==> config.mk <==
export PLATFORM = asap7
export DESIGN_NAME = rf_wport_arbiter
export DESIGN_NICKNAME = d
export VERILOG_FILES = /design/src/rtl/rf_wport_arbiter_pkg.sv /design/src/rtl/rf_wport_starve_ctr.sv /design/src/rtl/rf_wport_arbiter.sv
export SDC_FILE = /design/constraint.sdc
export NUM_CORES = 1
export LEC_CHECK = 0
export ABC_AREA = 1
export BUFFER_PORTS_ARGS = -buffer_cell BUFx2_ASAP7_75t_R
export CORE_MARGIN = 1.5
export CORE_UTILIZATION = 61
export CORNER = BC
export CTS_CLUSTER_DIAMETER = 25
export DETAILED_ROUTE_END_ITERATION = 16
export PLACE_DENSITY = 0.88
export SETUP_SLACK_MARGIN = 30.0
export SLEW_MARGIN = 20
export SYNTH_ARGS = -nofsm -noshare
export SYNTH_HDL_FRONTEND = slang
export SYNTH_SLANG_ARGS = --single-unit
==> constraint.sdc <==
# times in ps, capacitances in fF
create_clock -name clk -period 560 [get_ports clk]
set_clock_uncertainty 10 [all_clocks]
set_input_delay 112 -clock clk [delete_from_list [all_inputs] [get_ports clk]]
set_output_delay 112 -clock clk [all_outputs]
set_load 5 [all_outputs]
==> src/rtl/rf_wport_arbiter_pkg.sv <==
// Shared encodings and widths for the GPR write-port arbiter.
// Optional starvation guard is enabled with RF_WPORT_STARVE_GUARD_EN.
package rf_wport_arbiter_pkg;

  localparam int GPR_AW = 5;
  localparam int GPR_DW = 32;

  localparam logic [GPR_AW-1:0] REG_ZERO = 5'd0;

  typedef enum logic [1:0] {
    ST_EMPTY = 2'd0,
    ST_HELD  = 2'd1,
    ST_FORCE = 2'd2
  } wport_state_e;

  // $0 is hardwired, so a write to it is never architecturally visible.
  function automatic logic is_gpr_write(input logic [GPR_AW-1:0] rw);
    return rw != REG_ZERO;
  endfunction

endpackage

==> src/rtl/rf_wport_starve_ctr.sv <==
// Counts consecutive cycles a buffered result is passed over and flags the
// cycle on which the wait reaches STARVE_LIMIT. Used with RF_WPORT_STARVE_GUARD_EN.
module rf_wport_starve_ctr #(
  parameter int STARVE_LIMIT = 8
) (
  input  logic clk,
  input  logic resetn,
  input  logic inc,
  output logic hit
);

  logic [7:0] cnt_q;
  logic [7:0] cnt_d;

  always_comb begin
    cnt_d = inc ? cnt_q + 8'd1 : 8'd0;
    hit   = inc && (cnt_q + 8'd1 == 8'(STARVE_LIMIT));
  end

  always_ff @(posedge clk or negedge resetn) begin
    if (!resetn) cnt_q <= 8'd0;
    else         cnt_q <= cnt_d;
  end

endmodule

==> src/rtl/rf_wport_arbiter.sv <==
// Single GPR write port shared by WB and the long-latency result channel,
// with a one-entry skid buffer. Macro RF_WPORT_STARVE_GUARD_EN adds forced drains.
module rf_wport_arbiter
  import rf_wport_arbiter_pkg::*;
#(
  parameter int STARVE_LIMIT = 8
) (
  input  logic              clk,
  input  logic              resetn,
  input  logic              wb_valid,
  input  logic              wb_we,
  input  logic [GPR_AW-1:0] wb_rw,
  input  logic [GPR_DW-1:0] wb_data,
  input  logic              lu_valid,
  input  logic [GPR_AW-1:0] lu_rw,
  input  logic [GPR_DW-1:0] lu_data,
  output logic              lu_ready,
  output logic              wb_stall,
  output logic              rf_we,
  output logic [GPR_AW-1:0] rf_waddr,
  output logic [GPR_DW-1:0] rf_wdata
);

  wport_state_e      state_q, state_d;
  logic [GPR_AW-1:0] buf_rw_q, buf_rw_d;
  logic [GPR_DW-1:0] buf_data_q, buf_data_d;
  logic              rf_we_q, rf_we_d;
  logic [GPR_AW-1:0] rf_waddr_q, rf_waddr_d;
  logic [GPR_DW-1:0] rf_wdata_q, rf_wdata_d;

  logic wb_wr;
  logic lu_acc;
  logic lu_keep;

  assign lu_ready = (state_q == ST_EMPTY);

`ifdef RF_WPORT_STARVE_GUARD_EN
  logic starve_inc;
  logic starve_hit;

  assign wb_stall = (state_q == ST_FORCE);
  // A HELD cycle that loses the port to a non-squashing WB write counts as waiting.
  assign starve_inc = (state_q == ST_HELD) && wb_wr && (wb_rw != buf_rw_q);

  rf_wport_starve_ctr #(
    .STARVE_LIMIT(STARVE_LIMIT)
  ) u_starve_ctr (
    .clk    (clk),
    .resetn (resetn),
    .inc    (starve_inc),
    .hit    (starve_hit)
  );
`else
  assign wb_stall = 1'b0;
`endif

  assign wb_wr   = wb_valid && wb_we && is_gpr_write(wb_rw) && !wb_stall;
  assign lu_acc  = lu_valid && lu_ready;
  assign lu_keep = lu_acc && is_gpr_write(lu_rw);

  always_comb begin
    state_d    = state_q;
    buf_rw_d   = buf_rw_q;
    buf_data_d = buf_data_q;
    rf_we_d    = 1'b0;
    rf_waddr_d = rf_waddr_q;
    rf_wdata_d = rf_wdata_q;

    case (state_q)
      ST_EMPTY: begin
        if (wb_wr) begin
          rf_we_d    = 1'b1;
          rf_waddr_d = wb_rw;
          rf_wdata_d = wb_data;
          // Same destination: the younger WB write makes the LU result dead.
          if (lu_keep && (lu_rw != wb_rw)) begin
            buf_rw_d   = lu_rw;
            buf_data_d = lu_data;
            state_d    = ST_HELD;
          end
        end else if (lu_keep) begin
          rf_we_d    = 1'b1;
          rf_waddr_d = lu_rw;
          rf_wdata_d = lu_data;
        end
      end

      ST_HELD: begin
        if (wb_wr) begin
          rf_we_d    = 1'b1;
          rf_waddr_d = wb_rw;
          rf_wdata_d = wb_data;
          if (wb_rw == buf_rw_q) begin
            state_d = ST_EMPTY;
          end
`ifdef RF_WPORT_STARVE_GUARD_EN
          else if (starve_hit) begin
            state_d = ST_FORCE;
          end
`endif
        end else begin
          rf_we_d    = 1'b1;
          rf_waddr_d = buf_rw_q;
          rf_wdata_d = buf_data_q;
          state_d    = ST_EMPTY;
        end
      end

      default: begin
        rf_we_d    = 1'b1;
        rf_waddr_d = buf_rw_q;
        rf_wdata_d = buf_data_q;
        state_d    = ST_EMPTY;
      end
    endcase
  end

  always_ff @(posedge clk or negedge resetn) begin
    if (!resetn) begin
      state_q    <= ST_EMPTY;
      rf_we_q    <= 1'b0;
      rf_waddr_q <= REG_ZERO;
      rf_wdata_q <= '0;
    end else begin
      state_q    <= state_d;
      rf_we_q    <= rf_we_d;
      rf_waddr_q <= rf_waddr_d;
      rf_wdata_q <= rf_wdata_d;
    end
  end

  // Buffer contents are only meaningful in HELD/FORCE, so they need no reset.
  always_ff @(posedge clk) begin
    buf_rw_q   <= buf_rw_d;
    buf_data_q <= buf_data_d;
  end

  assign rf_we    = rf_we_q;
  assign rf_waddr = rf_waddr_q;
  assign rf_wdata = rf_wdata_q;

endmodule

Word-level counts from Yosys, hierarchy flattened
Index checks and enable logic that the tools add are counted.
Widths: inputs -> output; s select.
{"block": "word_totals", "reg_bits": 77, "out_inout_bits": 40}
{"block": "op_classes", "muxes": 16, "eq_ne": 7, "reduce_logical": 10}
{"cell": "$mux 32", "n": 3}
{"cell": "$pmux 32 s2", "n": 1}
{"cell": "$mux 5", "n": 3}
{"cell": "$pmux 5 s2", "n": 1}
{"cell": "$reduce_bool 5->1", "n": 2}
{"cell": "$mux 2", "n": 4}
{"cell": "$reduce_and 3->1", "n": 2}
{"cell": "$eq 5x5->1", "n": 1}
{"cell": "$logic_and 1x1->1", "n": 5}
{"cell": "$ne 5x5->1", "n": 1}
{"cell": "$ne 2x1->1 const B", "n": 2}
{"cell": "$pmux 2 s2", "n": 1}
{"cell": "$mux 1", "n": 3}
{"cell": "$ne 3x1->1 const B", "n": 1}
{"cell": "$ne 3x3->1 const B", "n": 1}
{"cell": "$eq 2x1->1 const B", "n": 1}
{"cell": "$logic_not 2->1", "n": 1}

Longest topological paths before layout
Gate-level depths: netlist of run 1.
{"block": "depth", "ltp_word": 7, "depth_mapped": 9, "ltp_nobuf": 7}

Least setup slack after synthesis of run 1
Ideal clock, no wire load.
{"block": "synth_timing", "path_kind": "input to register", "from": "in lu_rw[3]", "to": "reg buf_data_q[0]", "stages": 9, "setup_ps": 15.3, "arrival_time_ps": 252.1, "path_buffers": 3, "setup_slack_ps": 282.6, "cell_sequence": "BUFx2 -> XOR2x2 -> NOR2x1 -> INVx1 -> NOR2x1 -> BUFx3 -> BUFx4f -> OAI21x1 -> NAND2x1"}
{"block": "synth_between", "elab_chain_cells": 4, "word_cells_on_any_way": 5}
{"item": "from (decl)", "line_no": "rf_wport_arbiter.sv:15", "source": "input logic [GPR_AW-1:0] lu_rw,"}
{"item": "$reduce_bool 5->1", "line_no": "rf_wport_arbiter_pkg.sv:18", "source": "return rw != REG_ZERO;"}
{"item": "$logic_and 1x1->1", "line_no": "rf_wport_arbiter.sv:59", "source": "assign lu_keep = lu_acc && is_gpr_write(lu_rw);"}
{"item": "$logic_and 1x1->1 (*)", "line_no": "rf_wport_arbiter.sv:76", "source": "if (lu_keep && (lu_rw != wb_rw)) begin"}
{"item": "$reduce_and 3->1 (no line) (*)"}
{"item": "to (signal assigned)", "line_no": "rf_wport_arbiter.sv:135", "source": "buf_data_q <= buf_data_d;"}
{"item": "to (decl)", "line_no": "rf_wport_arbiter.sv:26", "source": "logic [GPR_DW-1:0] buf_data_q, buf_data_d;"}
Mark *: on every way between the ends. The rest lies on a longest branch, timed or not.
A chain may end at the register's enable or synchronous reset.

Worst setup path in the final report of run 1
{"block": "layout_timing", "from": "reg state_q[0]", "to": "out lu_ready"}
{"block": "layout_between", "elab_chain_cells": 1}
{"item": "from (decl)", "line_no": "rf_wport_arbiter.sv:24", "source": "wport_state_e state_q, state_d;"}
{"item": "from (signal assigned)", "line_no": "rf_wport_arbiter.sv:125", "source": "state_q <= state_d;"}
{"item": "$logic_not 2->1", "line_no": "rf_wport_arbiter.sv:35", "source": "assign lu_ready = (state_q == ST_EMPTY);"}
{"item": "to (decl)", "line_no": "rf_wport_arbiter.sv:17", "source": "output logic lu_ready,"}
No other way between the ends.

==> summary.txt, run 1 <==
Detailed routing
  – Routed wl M4: 178 um
  – Wire per inst: 1.82 um
  – Drt initial violations: 101
  – Routed WL: 1560 um
  – Wl on M2: 566 um
  – WL M3: 726 um
  – First-pass iteration count of the detailed router: 6
  – Via/cell ratio: roughly 6.3
  – Detailed-route DRC error count: 0
  – Final antenna-violating net count: 0
  – Vias: 5448

Setup path
  – Crit path depth: 2
  – Worst-path cell chain: BUFx3 -> BUFx2
  – Critical path arrival: 271 ps
  – WP buf/inv: 2
  – Crit path max fanout: 54
  – Max stage delay on crit path: between 80 and 90 ps
  – Crit start category: flip-flop
  – Crit end category: primary output
  – R2r setup slk: 267 ps
  – Required @ worst endpoint: between 400 and 500 ps
  – R2R cell count: 6
  – Reg-to-reg endpoint: buf_data_q[27]$_DFFE_PP_
  – Worst path top cell family by delay: buffers and inverters
  – Worst r2r src: state_q[0]$_DFFE_PN0P_
  – Crit Path Category: flip-flop to primary output
  – Slowest CP cell: DFFASRHQNx1

Global route
  – Total grt overflow: 0
  – Vias in the first global route: 5182
  – Total track usage: 9.17%
  – Largest net degree at the start of global routing: 55
  – First-pass GRT wire length: 2520 um

Yosys
  – Main flop type after synthesis: DFFASRHQNx1
  – Simple-gate area share of the yosys netlist: a little under half
  – Distinct cells, synth: 24
  – Asr flop ratio synth: 51.3%
  – Post-synthesis compound-gate area fraction: 10.8%
  – Synth warn: 1
  – Mapped cell area: 79.8 um^2
  – Synth area leaders: NAND2x1 (24%), DFFASRHQNx1 (19%), NAND3x1 (15%), DFFHQNx1 (14%), OAI21x1 (6.3%)
  – Largest family of logic cells by synthesized area: simple AND/OR/NAND/NOR gates
  – Adder-Cell Fraction of Synth Area: 0%
  – Xor/xnor share of the synthesized area: a little over 2%
  – FF+latch count, synth: 76
  – Synth Instances: 647
  – Synthesized area per cell: 0.123 um^2
  – Top cells by count, synth: NAND2x1 (220), INVx1 (81), NAND3x1 (75), NOR2x1 (46), OAI21x1 (43)
  – Seq/Total Area, Yosys: 32.1%
  – Yosys top cell area share: 24.1%
  – Cell taking the most area after synthesis: NAND2x1
  – Top-count cell post-synth: NAND2x1

Cells and area
  – Proportion of layout cells with a drive suffix above 1: between 20 and 25%
  – Nets: 853
  – Filler instances: 646
  – Antenna fix cells: 0
  – Post-Layout Cell Count: 860
  – Layout area overhead: 13.8%

CTS
  – Clock tree buffer depth: 2
  – Post-CTS Setup Bufs: 0
  – CTS tree: built
  – Clock buffer count from CTS: 9
  – CTS clk-pin slew, worst paths: 17 ps
  – Resized cells post-CTS: 0
  – Clk root buf: BUFx4
  – Clock Latency Late Sink: 46 ps
  – H-tree levels: 3
  – Clock sinks: 76
  – # hold bufs at CTS: 0

Timing
  – Max-slew violation count: 0
  – Fin crit share: between 70% and 80%
  – Unrepaired setup endpoints after global routing: false
  – Tmin final: 393 ps
  – Setup ws final: roughly 170 ps
  – Relative slew slack: 32.5%
  – Final TNS setup: 0 ps
  – Final Hold Fails: 0
  – Final setup fails: 0
  – Worst-margin pin slew: 216 ps
  – Fmax: about 2500 MHz

Status
  – Status: finished clean

Floorplan
  – Initial Utilization: 63.2%
  – Chip width: 14.4 um
  – DIE HEIGHT: 14.4 um
  – Placement row count: 41
  – Core area: between 100 and 150 um^2
  – Die ar.: 208 um^2
  – IO Count: 119

Job
  – Max-capacitance violation count: 0

Worst hold path
  – Worst Hold Depth: 3
  – Worst hold-check path type: flip-flop to flip-flop
  – Beginning of the worst hold path: buf_data_q[11]$_DFFE_PP_
  – WHS Endpoint: buf_data_q[11]$_DFFE_PP_

Power and ir drop
  – P_leak: slightly below 0.05 uW
  – Tot Pwr: 651 uW
  – Pwr Density: roughly 7000 mW/mm^2
  – Worst IR drop on VDD: between 2000 and 2500 uV

Place
  – Port Buffers: 117
  – Placer congestion estimate: 0.565
  – Placed Instances: between 800 and 900
  – Post-Place Setup Slack: between 150 and 200 ps
  – Placed wire-length estimate: 1200 um
cell usage in the layout (no fill, tap or decap), types with 5 or more instances in the layout:
cell	count
DFFHQNx1	37
NOR2x1	45
OAI21x1	43
XOR2x2	5
INVx1	81
NAND3x1	75
XNOR2x2	5
BUFx4	9
TIEHIx1	39
AO21x1	36
BUFx3	8
DFFASRHQNx1	39
BUFx2	121
NAND2x1	218
report_power, final:
part	switching (uW)	internal, uW
sequential	23.1	244
combinational	167	95.6
clock	66.7	55.0
final cells by class:
class / count / area [um^2] / share of cell area [%]
inverters: 81 / 3.54 / 3.90
flip-flops and latches: 76 / 25.6 / 28.2
repair buffers: 125 / 9.37 / 10.3
tie cells: 40 / 1.75 / 1.93
well taps: 82 / 2.39 / 2.63
clock buffers: 15 / 1.41 / 1.56
multi-input cells: 441 / 46.7 / 51.5
registers in the layout (all words and copies together) (netlist names):
signal	count
buf_data_q	32
rf_wdata	32
buf_rw_q	5
rf_waddr	5
rf_we	1
state_q	1
per-layer routing:
layer	track usage [%]	share of wire [%]	vias up
M2	20.5	36	2852
M4	3.44	11	87
M7	0	0	-
M5	3.41	5.9	0
M6	0	0	0
M3	17.8	46	320
M1	-	-	2189
worst reg2reg max path: stages (launching register included):
cell and delay (ps):
DFFASRHQNx1 89, AND2x2 42, OAI21x1 13, NOR2x2 13, BUFx3 39, NAND3x1 76, NAND2x1 9
cell families (layout without fill, tap and decap cells):
| group | Yosys count | count (layout) |
|---|---|---|
| buffers and inverters | 128 | 221 |
| DFF | 76 | 76 |
| xor gates and xnor gates | 10 | 10 |
| other | 2 | 40 |
| and+or+nand+nor | 348 | 348 |
| AOI/OAI and AO/OA | 83 | 83 |
worst max-delay path by stage:
stage                     slack (ps)                  endpoint                    from
after floorplan                  283   buf_data_q[0]$_DFFE_PP_                lu_rw[3]
after global placement           174  buf_data_q[22]$_DFFE_PP_                   wb_we
after detailed placement         197   buf_data_q[1]$_DFFE_PP_                lu_rw[3]
after CTS                        182                  lu_ready  state_q[0]$_DFFE_PN0P_
after global routing             165                  lu_ready  state_q[0]$_DFFE_PN0P_
final                            167                  lu_ready  state_q[0]$_DFFE_PN0P_
per-stage QoR:
| stage | instance area [um^2] | utilization (%) | hold slack [ps] |
|---|---|---|---|
| global route | 90.8 | 72.0 | 37.1 |
| finish | 90.8 | 72.0 | 34.8 |
| floorplan | 81.4 | - | 33.1 |
| detailed placement | 89.4 | 70.9 | 34.7 |
| CTS | 90.8 | 72.0 | 35.1 |
| global placement | 89.1 | 70.7 | 34.0 |
No activity file was read; power rests on OpenSTA's default activity.
==> run 2: changes to the inputs <==
--- a/config.mk
+++ b/config.mk
@@ -8,11 +8,11 @@
 export ABC_AREA = 1
 export BUFFER_PORTS_ARGS = -buffer_cell BUFx2_ASAP7_75t_R
 export CORE_MARGIN = 1.5
-export CORE_UTILIZATION = 61
+export CORE_UTILIZATION = 52
 export CORNER = BC
 export CTS_CLUSTER_DIAMETER = 25
 export DETAILED_ROUTE_END_ITERATION = 16
-export PLACE_DENSITY = 0.88
+export PLACE_DENSITY = 0.8
 export SETUP_SLACK_MARGIN = 30.0
 export SLEW_MARGIN = 20
 export SYNTH_ARGS = -nofsm -noshare
==> constraint.sdc (replaced) <==
# times in ps, capacitances in fF
create_clock -name clk -period 330 [get_ports clk]
set_clock_uncertainty 10 [all_clocks]
set_input_delay 66 -clock clk [delete_from_list [all_inputs] [get_ports clk]]
set_output_delay 66 -clock clk [all_outputs]
set_load 5 [all_outputs]
==> run 2 against run 1 <==
Worst hold slack worse by 11 ps. Cell area rose by 1.4%. Total power is 76% higher. Global-route usage down 0.85 points. Combinational power grew 71%. Routed wire length rose by 2.6%. Clock power is 100% higher. Via count up 1.5%. Critical endpoint is now rf_wdata[6]$_DFFE_PN0P_.
==> summary.txt, run 2 (same netlist as run 1, synthesis figures left out) <==
CTS
  – Resized cells post-CTS: 0
  – # hold bufs at CTS: 0
  – Clock buffer count from CTS: 9
  – CTS tree: built
  – Clock Latency Late Sink: 47 ps
  – CTS clk-pin slew, worst paths: approximately 18 ps
  – Clock tree buffer depth: 2
  – Clk root buf: BUFx4
  – H-tree levels: 3
  – Clock sinks: 76
  – Post-CTS Setup Bufs: 0

Cells and area
  – Layout area overhead: 15.5%
  – Filler instances: between 800 and 900
  – Util after Layout: 61.3%
  – Commonest non-fill, non-tap cell in the layout: NAND2x1
  – Proportion of layout cells with a drive suffix above 1: 21.1%
  – Antenna fix cells: 0
  – Most frequent cells in the layout: NAND2x1 (218), BUFx2 (121), INVx1 (81)
  – Final Cell Area: 92.1 um^2
  – Nets: 860

Detailed routing
  – Detailed-route DRC error count: 0
  – Routed WL: 1600 um
  – Vias: ~5500
  – First-pass iteration count of the detailed router: 4
  – Final antenna-violating net count: 0
  – Wire per inst: 1.83 um
  – Via/cell ratio: 6.31
  – Drt initial violations: 105

Timing
  – Tmin final: 280 ps
  – Setup ws final: 49.9 ps
  – Final Hold Fails: 0
  – Max-slew violation count: 0
  – Final TNS setup: 0 ps
  – Unrepaired setup endpoints after global routing: false
  – Worst-margin pin slew: just over 200 ps
  – Final setup fails: 0
  – Relative slew slack: a little under two fifths
  – Fin crit share: 84.9%
  – Fmax: 3570 MHz

Floorplan
  – DIE HEIGHT: 15.4 um
  – Core area: 150 um^2
  – Chip width: 15.4 um
  – Placement row count: 45
  – IO Count: 119
  – Die ar.: approximately 240 um^2
  – Initial Utilization: 53.1%

Place
  – Placed wire-length estimate: approximately 1200 um
  – DP Area: 90.3 um^2
  – Post-Place Setup Slack: 56.9 ps
  – Placer congestion estimate: 0.558
  – Port Buffers: 117

Setup path
  – Crit end category: flip-flop
  – Critical path arrival: ~310 ps
  – Required @ worst endpoint: 362 ps
  – Worst r2r src: state_q[0]$_DFFE_PN0P_
  – Worst Setup SP: state_q[0]$_DFFE_PN0P_
  – R2r setup slk: 50 ps
  – Critical Path End: rf_wdata[6]$_DFFE_PN0P_
  – Crit start category: flip-flop
  – Crit path max fanout: 37
  – Crit Path Category: flip-flop to flip-flop
  – R2R cell count: 6
  – Reg-to-reg endpoint: rf_wdata[6]$_DFFE_PN0P_

Global route
  – Largest net degree at the start of global routing: 53
  – Vias in the first global route: 5328
  – First-pass GRT wire length: 2540 um
  – Total grt overflow: 0
  – Total track usage: 8.33%

Power and ir drop
  – Worst IR drop on VDD: between 2000 and 3000 uV
  – P_leak: 0.0510 uW
  – Pwr Density: 12500 mW/mm^2
  – Tot Pwr: 1150 uW

Worst hold path
  – Worst hold-check path type: input pin to flip-flop

Status
  – Status: finished clean

Job
  – Max-capacitance violation count: 0
run 2: changes by cell type in the layout (fill, tap and decap cells not counted), sizes merged:
| cell | before | now |
|---|---|---|
| BUF | 140 | 148 |
run 2: power breakdown:
part           switching, uW  total, uW  internal, uW
Combinational            285        448           163
Sequential              38.0        452           414
Clock                    115        250           134
run 2: worst min-delay path by stage:
stage | cells after the start | endpoint | slack (ps) | startpoint
after floorplan | 3 | buf_data_q[0]$_DFFE_PP_ | 33 | buf_data_q[0]$_DFFE_PP_
after global placement | 3 | buf_data_q[27]$_DFFE_PP_ | 34 | buf_data_q[27]$_DFFE_PP_
after detailed placement | 3 | buf_data_q[2]$_DFFE_PP_ | 34 | buf_data_q[2]$_DFFE_PP_
after CTS | 3 | buf_data_q[6]$_DFFE_PP_ | 23 | lu_data[6]
after global routing | 3 | buf_data_q[1]$_DFFE_PP_ | 22 | lu_data[1]
final | 3 | buf_data_q[1]$_DFFE_PP_ | 24 | lu_data[1]
run 2: final cells by class:
cell class	instances	area, um^2	area share [%]
inverter	81	3.54	3.85
clock buffer	16	1.85	2.01
multi-input combinational	441	46.7	50.8
tap	90	2.62	2.85
sequential	76	25.6	27.8
tie	40	1.75	1.90
timing repair buffer	132	10.0	10.9
run 2: worst max-delay path: stages, from the launching register on:
cell and delay [ps]:
DFFASRHQNx1 60, BUFx3 32, AND2x2 21, OAI21x1 18, BUFx3 43, NAND3x1 43, NAND2x1 10
run 2: layer usage:
layer / vias up / GRT usage, % / wire, um
M7: - / 0 / 0
M6: 0 / 0 / 0
M5: 0 / 3.33 / 95
M4: 87 / 2.03 / 126
M3: 259 / 16.9 / 777
M2: 2979 / 18.3 / 604
M1: 2204 / - / -
run 2: per-stage QoR:
| step | instances | hold WS (ps) |
|---|---|---|
| after floorplan | 685 | 33.1 |
| after global placement | 860 | 34.0 |
| after detailed placement | 860 | 34.2 |
| after CTS | 876 | 23.5 |
| after global routing | 876 | 21.7 |
| final | 876 | 24.1 |
==> run 3: changes to the inputs <==
--- a/config.mk
+++ b/config.mk
@@ -8,11 +8,11 @@
 export ABC_AREA = 1
 export BUFFER_PORTS_ARGS = -buffer_cell BUFx2_ASAP7_75t_R
 export CORE_MARGIN = 1.5
-export CORE_UTILIZATION = 52
+export CORE_UTILIZATION = 57
 export CORNER = BC
 export CTS_CLUSTER_DIAMETER = 25
 export DETAILED_ROUTE_END_ITERATION = 16
-export PLACE_DENSITY = 0.8
+export PLACE_DENSITY = 0.83
 export SETUP_SLACK_MARGIN = 30.0
 export SLEW_MARGIN = 20
 export SYNTH_ARGS = -nofsm -noshare
==> constraint.sdc (replaced) <==
# times in ps, capacitances in fF
create_clock -name clk -period 285 [get_ports clk]
set_clock_uncertainty 10 [all_clocks]
set_input_delay 57 -clock clk [delete_from_list [all_inputs] [get_ports clk]]
set_output_delay 57 -clock clk [all_outputs]
set_load 5 [all_outputs]
==> run 3 against run 2 <==
Setup slack lost 16 ps. First-iteration DRC count shrank 22%. Sequential power grew 15%. Routed wire length is 2.9% higher. Total power grew 12%. Cell area barely moved. Global-route usage up 0.75 points. Flip-flop and latch count stayed put. Combinational power grew 17%. Cell count shrank 0.34%. Core utilization up 6.1 points. Worst hold slack got worse by 9.6 ps. Critical path type is now flip-flop to primary output. Largest power group unchanged.
==> summary.txt, run 3 (same netlist as run 1, synthesis figures left out) <==
Worst hold path
  – Beginning of the worst hold path: lu_data[1]
  – Worst Hold Depth: 3
  – WHS Endpoint: buf_data_q[1]$_DFFE_PP_
  – Worst hold-check path type: input pin to flip-flop

Power and ir drop
  – P_leak: 0.0514 uW
  – Pwr Density: roughly 14000 mW/mm^2
  – Worst IR drop on VDD: 5260 uV

Detailed routing
  – Wl on M2: roughly 650 um
  – Routed WL: 1650 um
  – WL M3: 753 um
  – Via/cell ratio: around 6.5
  – Final antenna-violating net count: 0
  – Wire per inst: roughly 1.9 um
  – Drt initial violations: 82
  – Vias: 5651
  – First-pass iteration count of the detailed router: 3
  – Routed wl M4: 152 um
  – Detailed-route DRC error count: 0

Timing
  – Worst-margin pin slew: 124 ps
  – Relative slew slack: 61.4%
  – Final setup fails: 0
  – Tmin final: 251 ps
  – Final TNS setup: 0 ps
  – Hold Slack: 14.6 ps
  – Max-slew violation count: 0
  – Unrepaired setup endpoints after global routing: false
  – Fin crit share: 87.9%
  – Fmax: ~4000 MHz
  – Final Hold Fails: 0

Setup path
  – Worst r2r src: state_q[0]$_DFFE_PN0P_
  – R2R cell count: 7
  – Crit Path Category: flip-flop to primary output
  – R2r setup slk: between 70 and 80 ps
  – Required @ worst endpoint: between 200 and 250 ps
  – Critical path arrival: 184 ps
  – Crit end category: primary output
  – Reg-to-reg endpoint: rf_wdata[30]$_DFFE_PN0P_
  – Crit path max fanout: 71
  – Crit start category: flip-flop

CTS
  – Resized cells post-CTS: 0
  – Clock sinks: 76
  – Clock Latency Late Sink: 47 ps
  – Clock tree buffer depth: 2
  – CTS clk-pin slew, worst paths: 18 ps
  – CTS tree: built
  – # hold bufs at CTS: 0
  – Clock buffer count from CTS: 9
  – H-tree levels: 3
  – Clk root buf: BUFx4
  – Post-CTS Setup Bufs: 0

Cells and area
  – Layout area overhead: 15.4%
  – Antenna fix cells: 0
  – Proportion of layout cells with a drive suffix above 1: between 20% and 30%
  – Most frequent cells in the layout: NAND2x1 (218), BUFx2 (120), INVx1 (81)
  – Filler instances: 738
  – Nets: 861
  – Commonest non-fill, non-tap cell in the layout: NAND2x1

Floorplan
  – Initial Utilization: 58.4%
  – Chip width: about 15 um
  – Core area: 137 um^2
  – Die ar.: 220 um^2
  – Placement row count: 43
  – DIE HEIGHT: 14.8 um
  – IO Count: 119

Global route
  – Largest net degree at the start of global routing: between 70 and 80
  – Total track usage: 9.08%
  – Total grt overflow: 0
  – First-pass GRT wire length: about 2600 um
  – Vias in the first global route: 5264

Place
  – Port Buffers: around 120
  – Placed wire-length estimate: 1260 um
  – Placer congestion estimate: 0.554

Status
  – Status: finished clean

Job
  – Max-capacitance violation count: 0
[run 3: cell types whose count changed in the layout (fill, tap and decap cells not counted)]
cell / previous run / this run
BUFx4f: 0 / 1
BUFx12: 2 / 0
BUFx6f: 3 / 9
INVx3: 0 / 2
BUFx2: 121 / 120
BUFx3: 12 / 8
BUFx8: 1 / 0
[run 3: worst max path at each step]
| stage | slack, ps | end | startpoint |
|---|---|---|---|
| 6_report | 34 | lu_ready | state_q[0]$_DFFE_PN0P_ |
| 5_1_grt | 35 | lu_ready | state_q[0]$_DFFE_PN0P_ |
| 4_1_cts | 38 | lu_ready | state_q[0]$_DFFE_PN0P_ |
| 3_5_place_dp | 32 | rf_wdata[12]$_DFFE_PN0P_ | wb_we |
| 3_3_place_gp | 35 | rf_wdata[20]$_DFFE_PN0P_ | wb_we |
| 2_1_floorplan | 54 | buf_data_q[0]$_DFFE_PP_ | state_q[0]$_DFFE_PN0P_ |
[run 3: critical path: stages, from the launching register on]
cell and delay (ps):
DFFASRHQNx1 51, BUFx6f 33, BUFx2 36
[run 3: cell type report]
class	instances	area (um^2)	share of cell area [%]
clock buffer	14	1.34	1.46
clock inverter	2	0.146	0.158
inverter	81	3.54	3.85
multi-input combinational	441	46.7	50.8
sequential	76	25.6	27.8
tap	86	2.51	2.72
tie	40	1.75	1.90
timing repair buffer	133	10.5	11.4
[run 3: power by group]
part	switching (uW)	leakage, uW	internal, uW	total, uW
clock network	141	0.00107	107	248
registers	43.5	0.0103	479	522
logic	333	0.0400	189	522
total	517	0.0514	775	1290
[run 3: per-stage QoR]
stage          instance area [um^2]  setup WS [ps]  utilization, %  total power (uW)  cells
2_1_floorplan                  81.4           53.8               -               947    685
3_3_place_gp                   90.6           35.5            66.3              1050    857
3_5_place_dp                   90.6           32.3            66.3              1060    857
4_1_cts                        92.1           37.9            67.4              1300    873
5_1_grt                        92.1           34.8            67.4              1330    873
6_report                       92.1           34.3            67.4              1290    873
[run 3: metal layers]
layer	global-route usage, %	vias up	share of wire [%]
M6	0	0	0
M3	16.4	320	46
M5	4.13	0	5.8
M7	0	-	0
M4	2.72	83	9.2
M1	-	2206	-
M2	21.4	3042	39
